$ cat src/rtl/mem_arbiter_if.sv
// -----------------------------------------------------------------------------
// mem_arbiter_if
//   Bundles the three buses around the memory arbiter:
//     IF  side : if_req/if_addr in, if_gnt/if_rvalid/if_rdata out
//     DM  side : dm_req/dm_we/dm_wstrb/dm_addr/dm_wdata in,
//                dm_gnt/dm_rvalid/dm_rdata out
//     MEM side : mem_req/mem_we/mem_wstrb/mem_addr/mem_wdata out,
//                mem_rvalid/mem_rdata in
//   slave  : the arbiter's view.
//   master : the environment's view (requesters plus memory).
// -----------------------------------------------------------------------------
interface mem_arbiter_if;
  logic        if_req;
  logic [31:0] if_addr;
  logic        if_gnt;
  logic        if_rvalid;
  logic [31:0] if_rdata;

  logic        dm_req;
  logic        dm_we;
  logic [3:0]  dm_wstrb;
  logic [31:0] dm_addr;
  logic [31:0] dm_wdata;
  logic        dm_gnt;
  logic        dm_rvalid;
  logic [31:0] dm_rdata;

  logic        mem_req;
  logic        mem_we;
  logic [3:0]  mem_wstrb;
  logic [31:0] mem_addr;
  logic [31:0] mem_wdata;
  logic        mem_rvalid;
  logic [31:0] mem_rdata;

  modport slave (
    input  if_req, if_addr,
    output if_gnt, if_rvalid, if_rdata,
    input  dm_req, dm_we, dm_wstrb, dm_addr, dm_wdata,
    output dm_gnt, dm_rvalid, dm_rdata,
    output mem_req, mem_we, mem_wstrb, mem_addr, mem_wdata,
    input  mem_rvalid, mem_rdata
  );

  modport master (
    output if_req, if_addr,
    input  if_gnt, if_rvalid, if_rdata,
    output dm_req, dm_we, dm_wstrb, dm_addr, dm_wdata,
    input  dm_gnt, dm_rvalid, dm_rdata,
    input  mem_req, mem_we, mem_wstrb, mem_addr, mem_wdata,
    output mem_rvalid, mem_rdata
  );
endinterface

$ cat src/rtl/mem_arbiter.sv
// -----------------------------------------------------------------------------
// mem_arbiter
//   Shares one single-port memory between instruction fetch (IF) and data
//   memory (DM). One transaction outstanding at a time; DM has priority unless
//   IF has been passed over STARVE_MAX times in a row. Also counts requester
//   wait cycles and flags responses that arrive with nothing outstanding.
//
//   Ports:
//     clk        rising-edge clock
//     n_rst      asynchronous active-low reset
//     bus        mem_arbiter_if.slave (IF, DM and memory buses)
//     n_if_wait  cycles with if_req=1 and if_gnt=0, saturating
//     n_dm_wait  cycles with dm_req=1 and dm_gnt=0, saturating
//     err        sticky: mem_rvalid seen while no transaction outstanding
// -----------------------------------------------------------------------------
module mem_arbiter #(
  parameter int unsigned STARVE_MAX = 4  // 1..15
) (
  input  logic         clk,
  input  logic         n_rst,
  mem_arbiter_if.slave bus,
  output logic [31:0]  n_if_wait,
  output logic [31:0]  n_dm_wait,
  output logic         err
);

  typedef enum logic [1:0] {
    IDLE = 2'd0,
    BUSY = 2'd1,  // waiting for mem_rvalid
    RESP = 2'd2   // delivering the response, may grant the next request
  } state_e;

  typedef enum logic {
    OWN_IF = 1'b0,
    OWN_DM = 1'b1
  } owner_e;

  state_e      state_q, state_d;
  owner_e      owner_q;
  logic        store_q;
  logic [31:0] rdata_q;
  logic [3:0]  starve_q;
  logic [31:0] if_wait_q;
  logic [31:0] dm_wait_q;
  logic        err_q;

  logic        can_grant;
  logic        if_win;
  logic        dm_win;

  // Arbitration is purely combinational from the requests. Gating with n_rst
  // keeps the zero-latency grant path silent while reset is held.
  always_comb begin
    can_grant = n_rst && (state_q != BUSY);
    if_win    = can_grant && bus.if_req &&
                (!bus.dm_req || (starve_q == 4'(STARVE_MAX)));
    dm_win    = can_grant && bus.dm_req && !if_win;
  end

  always_comb begin
    // NOTE: every signal written here gets a default first, so no path through
    // the block leaves it unassigned and no latch is inferred.
    bus.if_gnt    = if_win;
    bus.dm_gnt    = dm_win;
    bus.mem_req   = if_win || dm_win;
    bus.mem_we    = 1'b0;
    bus.mem_wstrb = 4'h0;
    bus.mem_addr  = 32'h0;
    bus.mem_wdata = 32'h0;
    if (dm_win) begin
      bus.mem_we    = bus.dm_we;
      bus.mem_wstrb = bus.dm_wstrb;
      bus.mem_addr  = bus.dm_addr;
      bus.mem_wdata = bus.dm_wdata;
    end else if (if_win) begin
      bus.mem_addr  = bus.if_addr;
    end

    // Response data is visible only during the owner's rvalid pulse.
    bus.if_rvalid = (state_q == RESP) && (owner_q == OWN_IF);
    bus.dm_rvalid = (state_q == RESP) && (owner_q == OWN_DM);
    bus.if_rdata  = bus.if_rvalid ? rdata_q : 32'h0;
    bus.dm_rdata  = bus.dm_rvalid ? rdata_q : 32'h0;
  end

  always_comb begin
    state_d = state_q;
    unique case (state_q)
      IDLE, RESP: state_d = (if_win || dm_win) ? BUSY : IDLE;
      BUSY:       if (bus.mem_rvalid) state_d = RESP;
      default:    state_d = IDLE;
    endcase
  end

  // NOTE: state registers use non-blocking assignments so every flop samples
  // the values present before the edge, independent of statement order.
  always_ff @(posedge clk or negedge n_rst) begin
    if (!n_rst) begin
      state_q   <= IDLE;
      owner_q   <= OWN_IF;
      store_q   <= 1'b0;
      rdata_q   <= 32'h0;
      starve_q  <= 4'h0;
      if_wait_q <= 32'h0;
      dm_wait_q <= 32'h0;
      err_q     <= 1'b0;
    end else begin
      state_q <= state_d;

      if (if_win) begin
        owner_q  <= OWN_IF;
        store_q  <= 1'b0;
        starve_q <= 4'h0;
      end else if (dm_win) begin
        owner_q  <= OWN_DM;
        store_q  <= bus.dm_we;
        // Only DM grants that pass over a waiting IF move IF towards its turn.
        starve_q <= bus.if_req ? starve_q + 4'h1 : 4'h0;
      end

      if ((state_q == BUSY) && bus.mem_rvalid) begin
        rdata_q <= store_q ? 32'h0 : bus.mem_rdata;
      end

      // A response with nothing outstanding is dropped; only the flag records it.
      if ((state_q != BUSY) && bus.mem_rvalid) begin
        err_q <= 1'b1;
      end

      if (bus.if_req && !if_win && (if_wait_q != 32'hFFFF_FFFF)) begin
        if_wait_q <= if_wait_q + 32'h1;
      end
      if (bus.dm_req && !dm_win && (dm_wait_q != 32'hFFFF_FFFF)) begin
        dm_wait_q <= dm_wait_q + 32'h1;
      end
    end
  end

  assign n_if_wait = if_wait_q;
  assign n_dm_wait = dm_wait_q;
  assign err       = err_q;

endmodule

$ cat src/flat_wrapper.sv
// flat-port wrapper written by rule: the top's interface ports become plain ports
module mem_arbiter_flat 
#(
  parameter int unsigned STARVE_MAX = 4          
)
  (clk, n_rst, n_if_wait, n_dm_wait, err, bus_if_req, bus_if_addr, bus_if_gnt, bus_if_rvalid, bus_if_rdata, bus_dm_req, bus_dm_we, bus_dm_wstrb, bus_dm_addr, bus_dm_wdata, bus_dm_gnt, bus_dm_rvalid, bus_dm_rdata, bus_mem_req, bus_mem_we, bus_mem_wstrb, bus_mem_addr, bus_mem_wdata, bus_mem_rvalid, bus_mem_rdata);
  mem_arbiter_if bus_i ();
  input  logic clk;
  input  logic n_rst;
  output logic [31:0] n_if_wait;
  output logic [31:0] n_dm_wait;
  output logic err;
  input wire logic [$bits(bus_i.if_req)-1:0] bus_if_req;
  input wire logic [$bits(bus_i.if_addr)-1:0] bus_if_addr;
  output wire logic [$bits(bus_i.if_gnt)-1:0] bus_if_gnt;
  output wire logic [$bits(bus_i.if_rvalid)-1:0] bus_if_rvalid;
  output wire logic [$bits(bus_i.if_rdata)-1:0] bus_if_rdata;
  input wire logic [$bits(bus_i.dm_req)-1:0] bus_dm_req;
  input wire logic [$bits(bus_i.dm_we)-1:0] bus_dm_we;
  input wire logic [$bits(bus_i.dm_wstrb)-1:0] bus_dm_wstrb;
  input wire logic [$bits(bus_i.dm_addr)-1:0] bus_dm_addr;
  input wire logic [$bits(bus_i.dm_wdata)-1:0] bus_dm_wdata;
  output wire logic [$bits(bus_i.dm_gnt)-1:0] bus_dm_gnt;
  output wire logic [$bits(bus_i.dm_rvalid)-1:0] bus_dm_rvalid;
  output wire logic [$bits(bus_i.dm_rdata)-1:0] bus_dm_rdata;
  output wire logic [$bits(bus_i.mem_req)-1:0] bus_mem_req;
  output wire logic [$bits(bus_i.mem_we)-1:0] bus_mem_we;
  output wire logic [$bits(bus_i.mem_wstrb)-1:0] bus_mem_wstrb;
  output wire logic [$bits(bus_i.mem_addr)-1:0] bus_mem_addr;
  output wire logic [$bits(bus_i.mem_wdata)-1:0] bus_mem_wdata;
  input wire logic [$bits(bus_i.mem_rvalid)-1:0] bus_mem_rvalid;
  input wire logic [$bits(bus_i.mem_rdata)-1:0] bus_mem_rdata;
  assign bus_i.if_req = bus_if_req;
  assign bus_i.if_addr = bus_if_addr;
  assign bus_if_gnt = bus_i.if_gnt;
  assign bus_if_rvalid = bus_i.if_rvalid;
  assign bus_if_rdata = bus_i.if_rdata;
  assign bus_i.dm_req = bus_dm_req;
  assign bus_i.dm_we = bus_dm_we;
  assign bus_i.dm_wstrb = bus_dm_wstrb;
  assign bus_i.dm_addr = bus_dm_addr;
  assign bus_i.dm_wdata = bus_dm_wdata;
  assign bus_dm_gnt = bus_i.dm_gnt;
  assign bus_dm_rvalid = bus_i.dm_rvalid;
  assign bus_dm_rdata = bus_i.dm_rdata;
  assign bus_mem_req = bus_i.mem_req;
  assign bus_mem_we = bus_i.mem_we;
  assign bus_mem_wstrb = bus_i.mem_wstrb;
  assign bus_mem_addr = bus_i.mem_addr;
  assign bus_mem_wdata = bus_i.mem_wdata;
  assign bus_i.mem_rvalid = bus_mem_rvalid;
  assign bus_i.mem_rdata = bus_mem_rdata;
  mem_arbiter #(.STARVE_MAX(STARVE_MAX)) u_core (.clk(clk), .n_rst(n_rst), .bus(bus_i), .n_if_wait(n_if_wait), .n_dm_wait(n_dm_wait), .err(err));
endmodule
$ cat config.mk
export PLATFORM = ihp-sg13g2
export DESIGN_NAME = mem_arbiter_flat
export DESIGN_NICKNAME = d
export VERILOG_FILES = /design/src/rtl/mem_arbiter_if.sv /design/src/rtl/mem_arbiter.sv /design/src/flat_wrapper.sv
export SDC_FILE = /design/constraint.sdc
export NUM_CORES = 1
export LEC_CHECK = 0
export BUFFER_PORTS_ARGS = -buffer_cell sg13g2_buf_2
export CORE_MARGIN = 35
export CORE_UTILIZATION = 47
export CTS_CLUSTER_SIZE = 7
export DETAILED_ROUTE_END_ITERATION = 10
export PLACE_DENSITY = 0.82
export SKIP_LAST_GASP = 1
export SYNTH_ARGS = -nofsm -noshare
export SYNTH_HDL_FRONTEND = slang
export SYNTH_SLANG_ARGS = --single-unit
$ cat constraint.sdc
create_clock -name clk -period 1.6 [get_ports clk]
set_input_delay 0.32 -clock clk [delete_from_list [all_inputs] [get_ports clk]]
set_output_delay 0.32 -clock clk [all_outputs]
set_load 0.03 [all_outputs]
==> flow_metrics.tcl, run 1 <==
set metrics [dict create \
    num_antenna_cells 0 \
    p_leak_nw 503.5 \
    synth_fp_nets 806 \
    multiInputGateArea_mm2 0.004721 \
    die_y_um 218.6 \
    busiest_layer "Metal2" \
    synth_area_leaders "dfrbpq_1 (50%), and2_1 (9.6%), xnor2_1 (4.9%)" \
    nets 1228 \
    clkSinkCount 105 \
    max-slew-margin-rel_pct 89.21 \
    metal4_usage_pct 0.08957 \
    syn2layout_area_growth_pct 54.41 \
    rsz0062_at_grt "yes" \
    path_clk_slew_ns 0.03 \
    port_buffers 340 \
    first_pass_iters 5 \
    cp.arrival_ns 1.45 \
    metal3_length_mm 17.39 \
    failed_checks "max-fanout violations, negative setup slack" \
    status "finished with violations" \
    grt_pass1_wl_mm 48.72 \
    yosysMostFrequentCell "and2_1" \
    drtAntennaViolNets 0 \
    syn-mean-instance-area_um2 15.54 \
    metal4_length_mm 2.033 \
    yosysTopAreaCell "dfrbpq_1" \
    die_area_mm2 0.04779 \
    place_area_mm2 0.01377 \
    start_kind "flop" \
    pre_cts_ws_ns 0.01671 \
    wl_metal2_mm 19.07 \
    drt_first_iter_violations 501 \
    powerDensity_mw_per_mm2 590.8 \
    finalPower_w 0.009470 \
    finalCritPeriodShare_pct 110.9 \
    cts_root_buffer "buf_8" \
    sequentialPowerShare_pct 49.3 \
    die_x_um 218.6 \
    metal2_usage_pct 21.50 \
    cts_buffers 17 \
    final-setup-viol-count 70 \
    drv_slew 0 \
    fanout_violations 1 \
    cts_tree "done" \
    taps 0 \
    ioPinCount 341 \
    ys_warn_count 1 \
    wl_mm 38.50 \
    critical_path.max_fanout 7 \
    swShare_pct 26.00 \
    grt.total_usage_pct 9.258 \
    seq_area_frac_synth_pct 49.56 \
    clk_latency_ns 0.29 \
    skew_ns 0.004270 \
    grt_max_degree 17 \
    clockPowerShare_pct 23.8 \
    dp_hpwl_mm 28.90 \
    endpoint_kind "output pin" \
    fillers 863 \
    start_util_pct 48.72 \
    row_count 38 \
    ys_types 30 \
    fin_area_mm2 0.01603 \
    yosysTopAreaCellShare_pct 49.56 \
    ctsHtreeMaxLevel 4 \
    power_frac_comb_pct 26.9 \
    wl_per_cell_um 35.16 \
    p_switching_w 0.002462 \
    synth_area_mm2 0.01038 \
    antenna_found_initial 0 \
    worst_pin_slew_ns 0.2706 \
    maxCapViolations 0 \
    ff_latch_area_mm2 0.005149 \
    netlist_instances 668 \
    clockBufferDepth 2 \
    grt-ovfl-total 0 \
    max_freq_ghz 0.5634 \
    p_int_w 0.007007 \
    ys.flop_type "dfrbpq_1" \
    hp-class "in2reg" \
    max-vdd-ir-drop_mv 6.037 \
    ys_ff_latch 105 \
    worstPathRequired_ns 1.28 \
    grt_pass1_vias 6047 \
    vias 6323 \
    drive_above_1_share_pct 37.72 \
    layout_min_cycle_time_ns 1.775 \
    synth_common_cells "and2_1 (110), dfrbpq_1 (105), nand2_1 (64), inv_1 (53), o21ai_1 (42)" \
    critPathKind "reg2out" \
    drc 0 \
    core_area_mm2 0.02130 \
    postLayoutSetupSlackWorst_ns -0.1749 \
    avgViaCountPerCell 5.774 \
    routabilityCongestion 0.6526 \
    hold_viol 0 \
    global_route.usage.metal3_pct 15.96 \
]
## critical path: stages, from the launching register on
cell and delay, ns:
dfrbpq_2 0.19, nand2b_1 0.08, and2_2 0.13, nand2_2 0.06, buf_2 0.09, nor2b_2 0.10
buf_8 0.13, buf_2 0.10, a22oi_1 0.09, inv_1 0.07, buf_4 0.12
## path summary, 6_finish.rpt
check                             startpoint                   to  slack, ns  cells past startpoint
setup / recovery           u_core.state_q[1]     bus_mem_addr[10]      -0.17                     10
hold / removal             bus_mem_rdata[23]   u_core.rdata_q[23]       0.20                      3
setup reg to reg           u_core.state_q[1]       u_core.owner_q      -0.05                     19
hold reg to reg                   u_core.err           u_core.err       0.28                      1
max in group asynchronous              n_rst   u_core.rdata_q[28]       0.38                      5
min in group asynchronous              n_rst  u_core.n_dm_wait[4]       0.46                      2
## layout make-up
class | count | share of cell area, %
flip-flops and latches | 105 | 32.13
repair buffers | 438 | 31.68
multi-input cells | 475 | 29.45
clock buffers | 17 | 4.675
inverters | 53 | 1.823
clock inverters | 7 | 0.2377
## power by group through the flow
stage / clock network, W / registers (W) / logic (W)
after global placement: 0 / 0.00468 / 0.00202
final: 0.00225 / 0.00467 / 0.00255
after detailed placement: 0 / 0.00470 / 0.00205
after global routing: 0.00237 / 0.00473 / 0.00272
after CTS: 0.00228 / 0.00467 / 0.00223
after floorplan: 0 / 0.00475 / 0.00108
## timing repair
action | 4_1_cts | 5_1_grt
endpoints found under the setup margin | 76 | 100
setup buffers | 22 | 9
pin swaps | 2 | 49
hold buffers | 0 | 0
gates resized for setup | 67 | 120
## through the flow
stage          hold WS (ns)  util, %  TNS (ns)  instances
2_1_floorplan        0.2700        -         0        668
3_3_place_gp         0.2727    64.62         0       1042
3_5_place_dp         0.2807    64.62         0       1042
4_1_cts              0.1811    70.94  -0.05915       1088
5_1_grt              0.1810    75.23    -10.29       1095
6_report             0.2026    75.23    -5.426       1095
## cells in the final DEF (no fill, tap or decap), drive strengths merged, types with 16 or more instances in the layout
| cell type | netlist | layout |
|---|---|---|
| nand2 | 64 | 64 |
| a22oi | 34 | 34 |
| and2 | 110 | 110 |
| buf | 35 | 455 |
| dfrbpq | 105 | 105 |
| nand4 | 19 | 19 |
| nand3 | 25 | 25 |
| a21oi | 16 | 16 |
| inv | 53 | 60 |
| nor2 | 31 | 31 |
| xnor2 | 35 | 35 |
| nand2b | 37 | 37 |
| o21ai | 42 | 42 |
## logic make-up after synthesis
logic type | after synthesis | share of synthesized area (%)
XOR/XNOR | 46 | 6.433
flip-flops | 105 | 49.56
AO/OA/AOI/OAI | 97 | 9.235
buffers and inverters | 88 | 5.279
multiplexers | 5 | 0.8741
AND/OR/NAND/NOR | 327 | 28.62
## flip-flops by register name, summed over array words and instances (netlist names)
| signal | flops |
|---|---|
| u_core.rdata_q | 32 |
| u_core.store_q | 1 |
| u_core.starve_q | 4 |
| u_core.n_if_wait | 32 |
| u_core.err | 1 |
| u_core.n_dm_wait | 32 |
| u_core.state_q | 2 |
| u_core.owner_q | 1 |
## metal layers
metal,part of all wire (%),vias to the layer above
Metal5,0,-
Metal4,5.3,0
Metal2,50,2940
Metal3,45,259
Metal1,-,3124
Note: power is estimated with default switching activity, not from simulation.
==> run 2: changes to the inputs <==
- CORE_ASPECT_RATIO: default -> 0.9
==> run 2 against run 1 <==
- clock skew is 0.0040 ns higher
- via count is 0.47% higher
- cell area is 0.63% higher
- global-route usage is 0.53 points higher
- largest power group unchanged
- clock power hardly changed
- the run still ends with max-fanout violations, negative setup slack unresolved
- highest routed layer is now Metal5
==> flow_metrics.tcl, run 2 (same netlist as run 1, synthesis figures left out) <==
set metrics [dict create \
    min_from "bus_mem_rdata[7]" \
    fanout_violations 1 \
    die_area_mm2 0.04782 \
    hold_buffers 0 \
    wl_mm 38.27 \
    row_count 36 \
    drc 0 \
    max-slew-margin-rel_pct 86.86 \
    maxCapViolations 0 \
    max-vdd-ir-drop_mv 14.21 \
    grt.total_usage_pct 9.786 \
    drt_first_iter_violations 504 \
    r2r_setup_slack_ns 0 \
    die_y_um 211.0 \
    holdPathStages 3 \
    tns_ns -2.334 \
    port_buffers 340 \
    grt-ovfl-total 0 \
    cts_buffers 17 \
    status "finished with violations" \
    fillers 850 \
    clockBufferDepth 2 \
    routabilityCongestion 0.6494 \
    taps 0 \
    drv_slew 0 \
    ctsHtreeMaxLevel 4 \
    avgViaCountPerCell 5.770 \
    dp_hpwl_mm 29.75 \
    ioPinCount 341 \
    worstReg2RegEnd "u_core.owner_q" \
    first_pass_iters 5 \
    worst_pin_slew_ns 0.3294 \
    drive_above_1_share_pct 39.15 \
    final_cell_mix "buf_2 (280), and2_1 (101), dfrbpq_1 (100), buf_1 (73), buf_8 (63)" \
    powerDensity_mw_per_mm2 596.4 \
    endpoint_kind "output pin" \
    clkSinkCount 105 \
    drtAntennaViolNets 0 \
    rr_worst_depth 18 \
    grt_pass1_wl_mm 51.31 \
    clk_latency_ns 0.30 \
    nets 1234 \
    startpoint "u_core.starve_q[2]" \
    worstPathRequired_ns 1.28 \
    critPathKind "reg2out" \
    start_kind "flop" \
    cts_tree "done" \
    wl_per_cell_um 34.76 \
    start_util_pct 48.75 \
    grt_pass1_vias 6252 \
    path_clk_slew_ns 0.03 \
    antenna_found_initial 0 \
    critical_path.max_fanout 8 \
    finalCritPeriodShare_pct 106.4 \
    failed_checks "max-fanout violations, negative setup slack" \
    cp.arrival_ns 1.38 \
    hp-class "in2reg" \
    final_common_cell "buf_2" \
    layout_min_cycle_time_ns 1.702 \
    max_freq_ghz 0.5877 \
    grt_max_degree 17 \
    postLayoutSetupSlackWorst_ns -0.1016 \
    cts_root_buffer "buf_8" \
    rsz0062_at_grt "yes" \
    p_leak_nw 497.8 \
    fin_util_pct 75.75 \
    hold_viol 0 \
    vias 6353 \
    timing.rr.start "u_core.state_q[1]" \
    hold_end "u_core.rdata_q[7]" \
    core_area_mm2 0.02129 \
    die_x_um 226.7 \
    final-setup-viol-count 60 \
    syn2layout_area_growth_pct 55.39 \
    skew_ns 0.008273 \
    num_antenna_cells 0 \
]
## run 2: worst max path at each step
stage	depth (start not counted)	endpoint
floorplan	6	u_core.n_dm_wait[30]
global placement	9	bus_mem_addr[23]
detailed placement	7	u_core.n_if_wait[19]
CTS	6	bus_if_rdata[6]
global route	9	bus_mem_addr[10]
finish	9	bus_mem_addr[10]
## run 2: area by class of cell
type	instances	area [um2]	share of cell area, %
Clock buffer	17	749.3	4.646
Clock inverter	7	38.10	0.2362
Inverter	53	301.2	1.867
Multi-Input combinational cell	475	4750	29.45
Sequential cell	105	5153	31.95
Timing Repair Buffer	444	5138	31.86
## run 2: through the flow
stage	std cells	worst slack, ns	hold slack [ns]	total power [W]	cell area [um2]
2_1_floorplan	668	0.1494	0.2700	0.005830	10380
3_3_place_gp	1041	0.04723	0.2813	0.006707	13770
3_5_place_dp	1041	-0.001989	0.2849	0.006770	13770
4_1_cts	1087	-0.07133	0.1786	0.009336	15480
5_1_grt	1101	-0.1546	0.1750	0.009992	16130
6_report	1101	-0.1016	0.1990	0.009619	16130
## run 2: power by group
part	total, W	switching (W)	internal, W
sequential	0.00467	0.000327	0.00434
clock	0.00228	0.000770	0.00151
combinational	0.00267	0.00145	0.00123
total	0.00962	0.00254	0.00707
## run 2: worst max-delay path, cell delays in order (launching register included)
cell and delay [ns]:
dfrbpq_2 0.18, nor2b_2 0.16, nand3_1 0.11, nor2b_2 0.13, buf_8 0.09, buf_16 0.08, buf_16 0.07, a22oi_1 0.09
inv_1 0.08, buf_8 0.10
## run 2: what timing repair did
action | in CTS | in global routing
hold endpoints to repair | 0 | 0
gates resized for setup | 129 | 70
setup buffers | 22 | 16
endpoints found under the setup margin | 98 | 124
pin swaps | 21 | 32
## run 2: metal layers
layer   routed length (um)  track usage (%)  up-vias
Metal1                   -                -     3145
Metal4                2007           0.4724        2
Metal2               18150            22.09     2969
Metal3               18110            17.08      237
Metal5                   8                0        -
==> run 3: changes to the inputs <==
- SETUP_SLACK_MARGIN: default -> 0.2
==> run 3 against run 2 <==
- the run still ends with max-fanout violations, negative setup slack unresolved
- fmax is essentially flat
- global-route usage grew 0.72 points
- largest power group unchanged
- core utilization grew 4.9 points
==> flow_metrics.tcl, run 3 (same netlist as run 1, synthesis figures left out) <==
set metrics [dict create \
    critical_path.max_fanout 8 \
    die_area_mm2 0.04782 \
    fanout_violations 1 \
    ioPinCount 341 \
    core_area_mm2 0.02129 \
    place_inst 1047 \
    powerDensity_mw_per_mm2 577.8 \
    path_clk_slew_ns 0.03 \
    critPathBufInv 5 \
    max-vdd-ir-drop_mv 15.30 \
    avgViaCountPerCell 5.958 \
    finalCritPeriodShare_pct 106.3 \
    maxCapViolations 0 \
    antenna_found_initial 0 \
    clk_latency_ns 0.29 \
    final_cells 1130 \
    cts_root_buffer "buf_8" \
    syn2layout_area_growth_pct 65.39 \
    row_count 36 \
    drtAntennaViolNets 0 \
    hp-class "in2reg" \
    final_cell_mix "buf_2 (243), buf_8 (117), dfrbpq_1 (94), buf_1 (91), and2_1 (87)" \
    cts_tree "done" \
    crit_chain "nand2b_1 > and2_2 > nand2_1 > nor2_2 > buf_8 > buf_8 > buf_2 > a22oi_1 > inv_1 > buf_8" \
    start_kind "flop" \
    die_y_um 211.0 \
    r2r_setup_slack_ns -0.09 \
    critPathTopFamily "buffers and inverters" \
    dp_hpwl_mm 29.98 \
    failed_checks "max-fanout violations, negative setup slack" \
    drt_first_iter_violations 561 \
    postLayoutSetupSlackWorst_ns -0.1009 \
    fin_util_pct 80.62 \
    vias 6732 \
    clockBufferDepth 2 \
    worst_pin_slew_ns 0.2508 \
    cp_common_cell "buf_8" \
    worstPathRequired_ns 1.28 \
    start_util_pct 48.75 \
    layout_min_cycle_time_ns 1.701 \
    max_freq_ghz 0.5879 \
    final_common_cell "buf_2" \
    port_buffers 340 \
    endpoint_kind "output pin" \
    hold_buffers 0 \
    grt_pass1_wl_mm 55.02 \
    hold_viol 0 \
    num_antenna_cells 0 \
    wl_per_cell_um 36.86 \
    status "finished with violations" \
    rsz0062_at_grt "yes" \
    wl_mm 41.65 \
    drc 0 \
    clkSinkCount 105 \
    drv_slew 0 \
    die_x_um 226.7 \
    critPathKind "reg2out" \
    grt.total_usage_pct 10.50 \
    cts_buffers 17 \
    taps 0 \
    slowest_stage "dfrbpq_2" \
    max-slew-margin-rel_pct 90.00 \
    p_leak_nw 470.8 \
    skew_ns 0.008079 \
    first_pass_iters 5 \
    ctsHtreeMaxLevel 4 \
    grt_pass1_vias 6349 \
    cp.arrival_ns 1.38 \
    grt-ovfl-total 0 \
    drive_above_1_share_pct 42.30 \
    final-setup-viol-count 72 \
    routabilityCongestion 0.6455 \
    grt_max_degree 17 \
    nets 1255 \
    max_stage_delay_ns 0.19 \
]
[run 3: worst paths after layout]
kind | start | end | cells after the start
setup reg to reg | u_core.state_q[0] | u_core.owner_q | 20
setup / recovery | u_core.state_q[1] | bus_mem_addr[3] | 10
hold reg to reg | u_core.err | u_core.err | 1
min in group asynchronous | n_rst | u_core.n_dm_wait[16] | 3
max in group asynchronous | n_rst | u_core.n_if_wait[9] | 5
hold / removal | bus_mem_rdata[16] | u_core.rdata_q[16] | 3
[run 3: final cells by class]
cell class,count,area (um2)
timing repair buffer,465,6031
fill,762,4126
inverter,53,312.1
clock buffer,25,807.4
clock inverter,7,38.10
sequential,105,5164
multi-input combinational,475,4815
[run 3: through the flow]
step           area [um2]  total power [W]  setup WS, ns  setup TNS, ns  hold WS [ns]
2_1_floorplan       10390         0.005843        0.2194              0        0.2700
3_3_place_gp        13800         0.006695       0.05939              0        0.2762
5_1_grt             17170          0.01026       -0.1795         -10.79        0.1792
3_5_place_dp        13800         0.006770      -0.01998       -0.03660        0.2817
4_1_cts             16690         0.009708      -0.04262         -1.672        0.1837
6_report            17170         0.009919       -0.1009         -3.784        0.2028
[run 3: per-layer routing]
metal   vias to the layer above  wire (um)  global-route usage, %  part of all wire [%]
Metal2                     3265      20820                  24.92                    50
Metal5                        -          0                      0                     0
Metal4                        0       1998                 0.5437                   4.8
Metal1                     3201          -                      -                     -
Metal3                      266      18840                  17.32                    45
[run 3: timing repair]
item,CTS,global route
pin swaps,60,38
gates resized for setup,259,77
setup buffers,30,21
setup endpoints to repair,152,180
[run 3: worst min-delay path: cells and delay by family]
| kind | cells | cell delay, ns |
|---|---|---|
| buffers and inverters | 1 | 0.06 |
| AOI/OAI and AO/OA | 1 | 0.05 |
| and+or+nand+nor | 1 | 0.04 |
[run 3: report_power, final]
| part | switching [W] | internal [W] |
|---|---|---|
| combinational | 0.00149 | 0.00137 |
| clock | 0.000792 | 0.00156 |
| sequential | 0.000354 | 0.00435 |
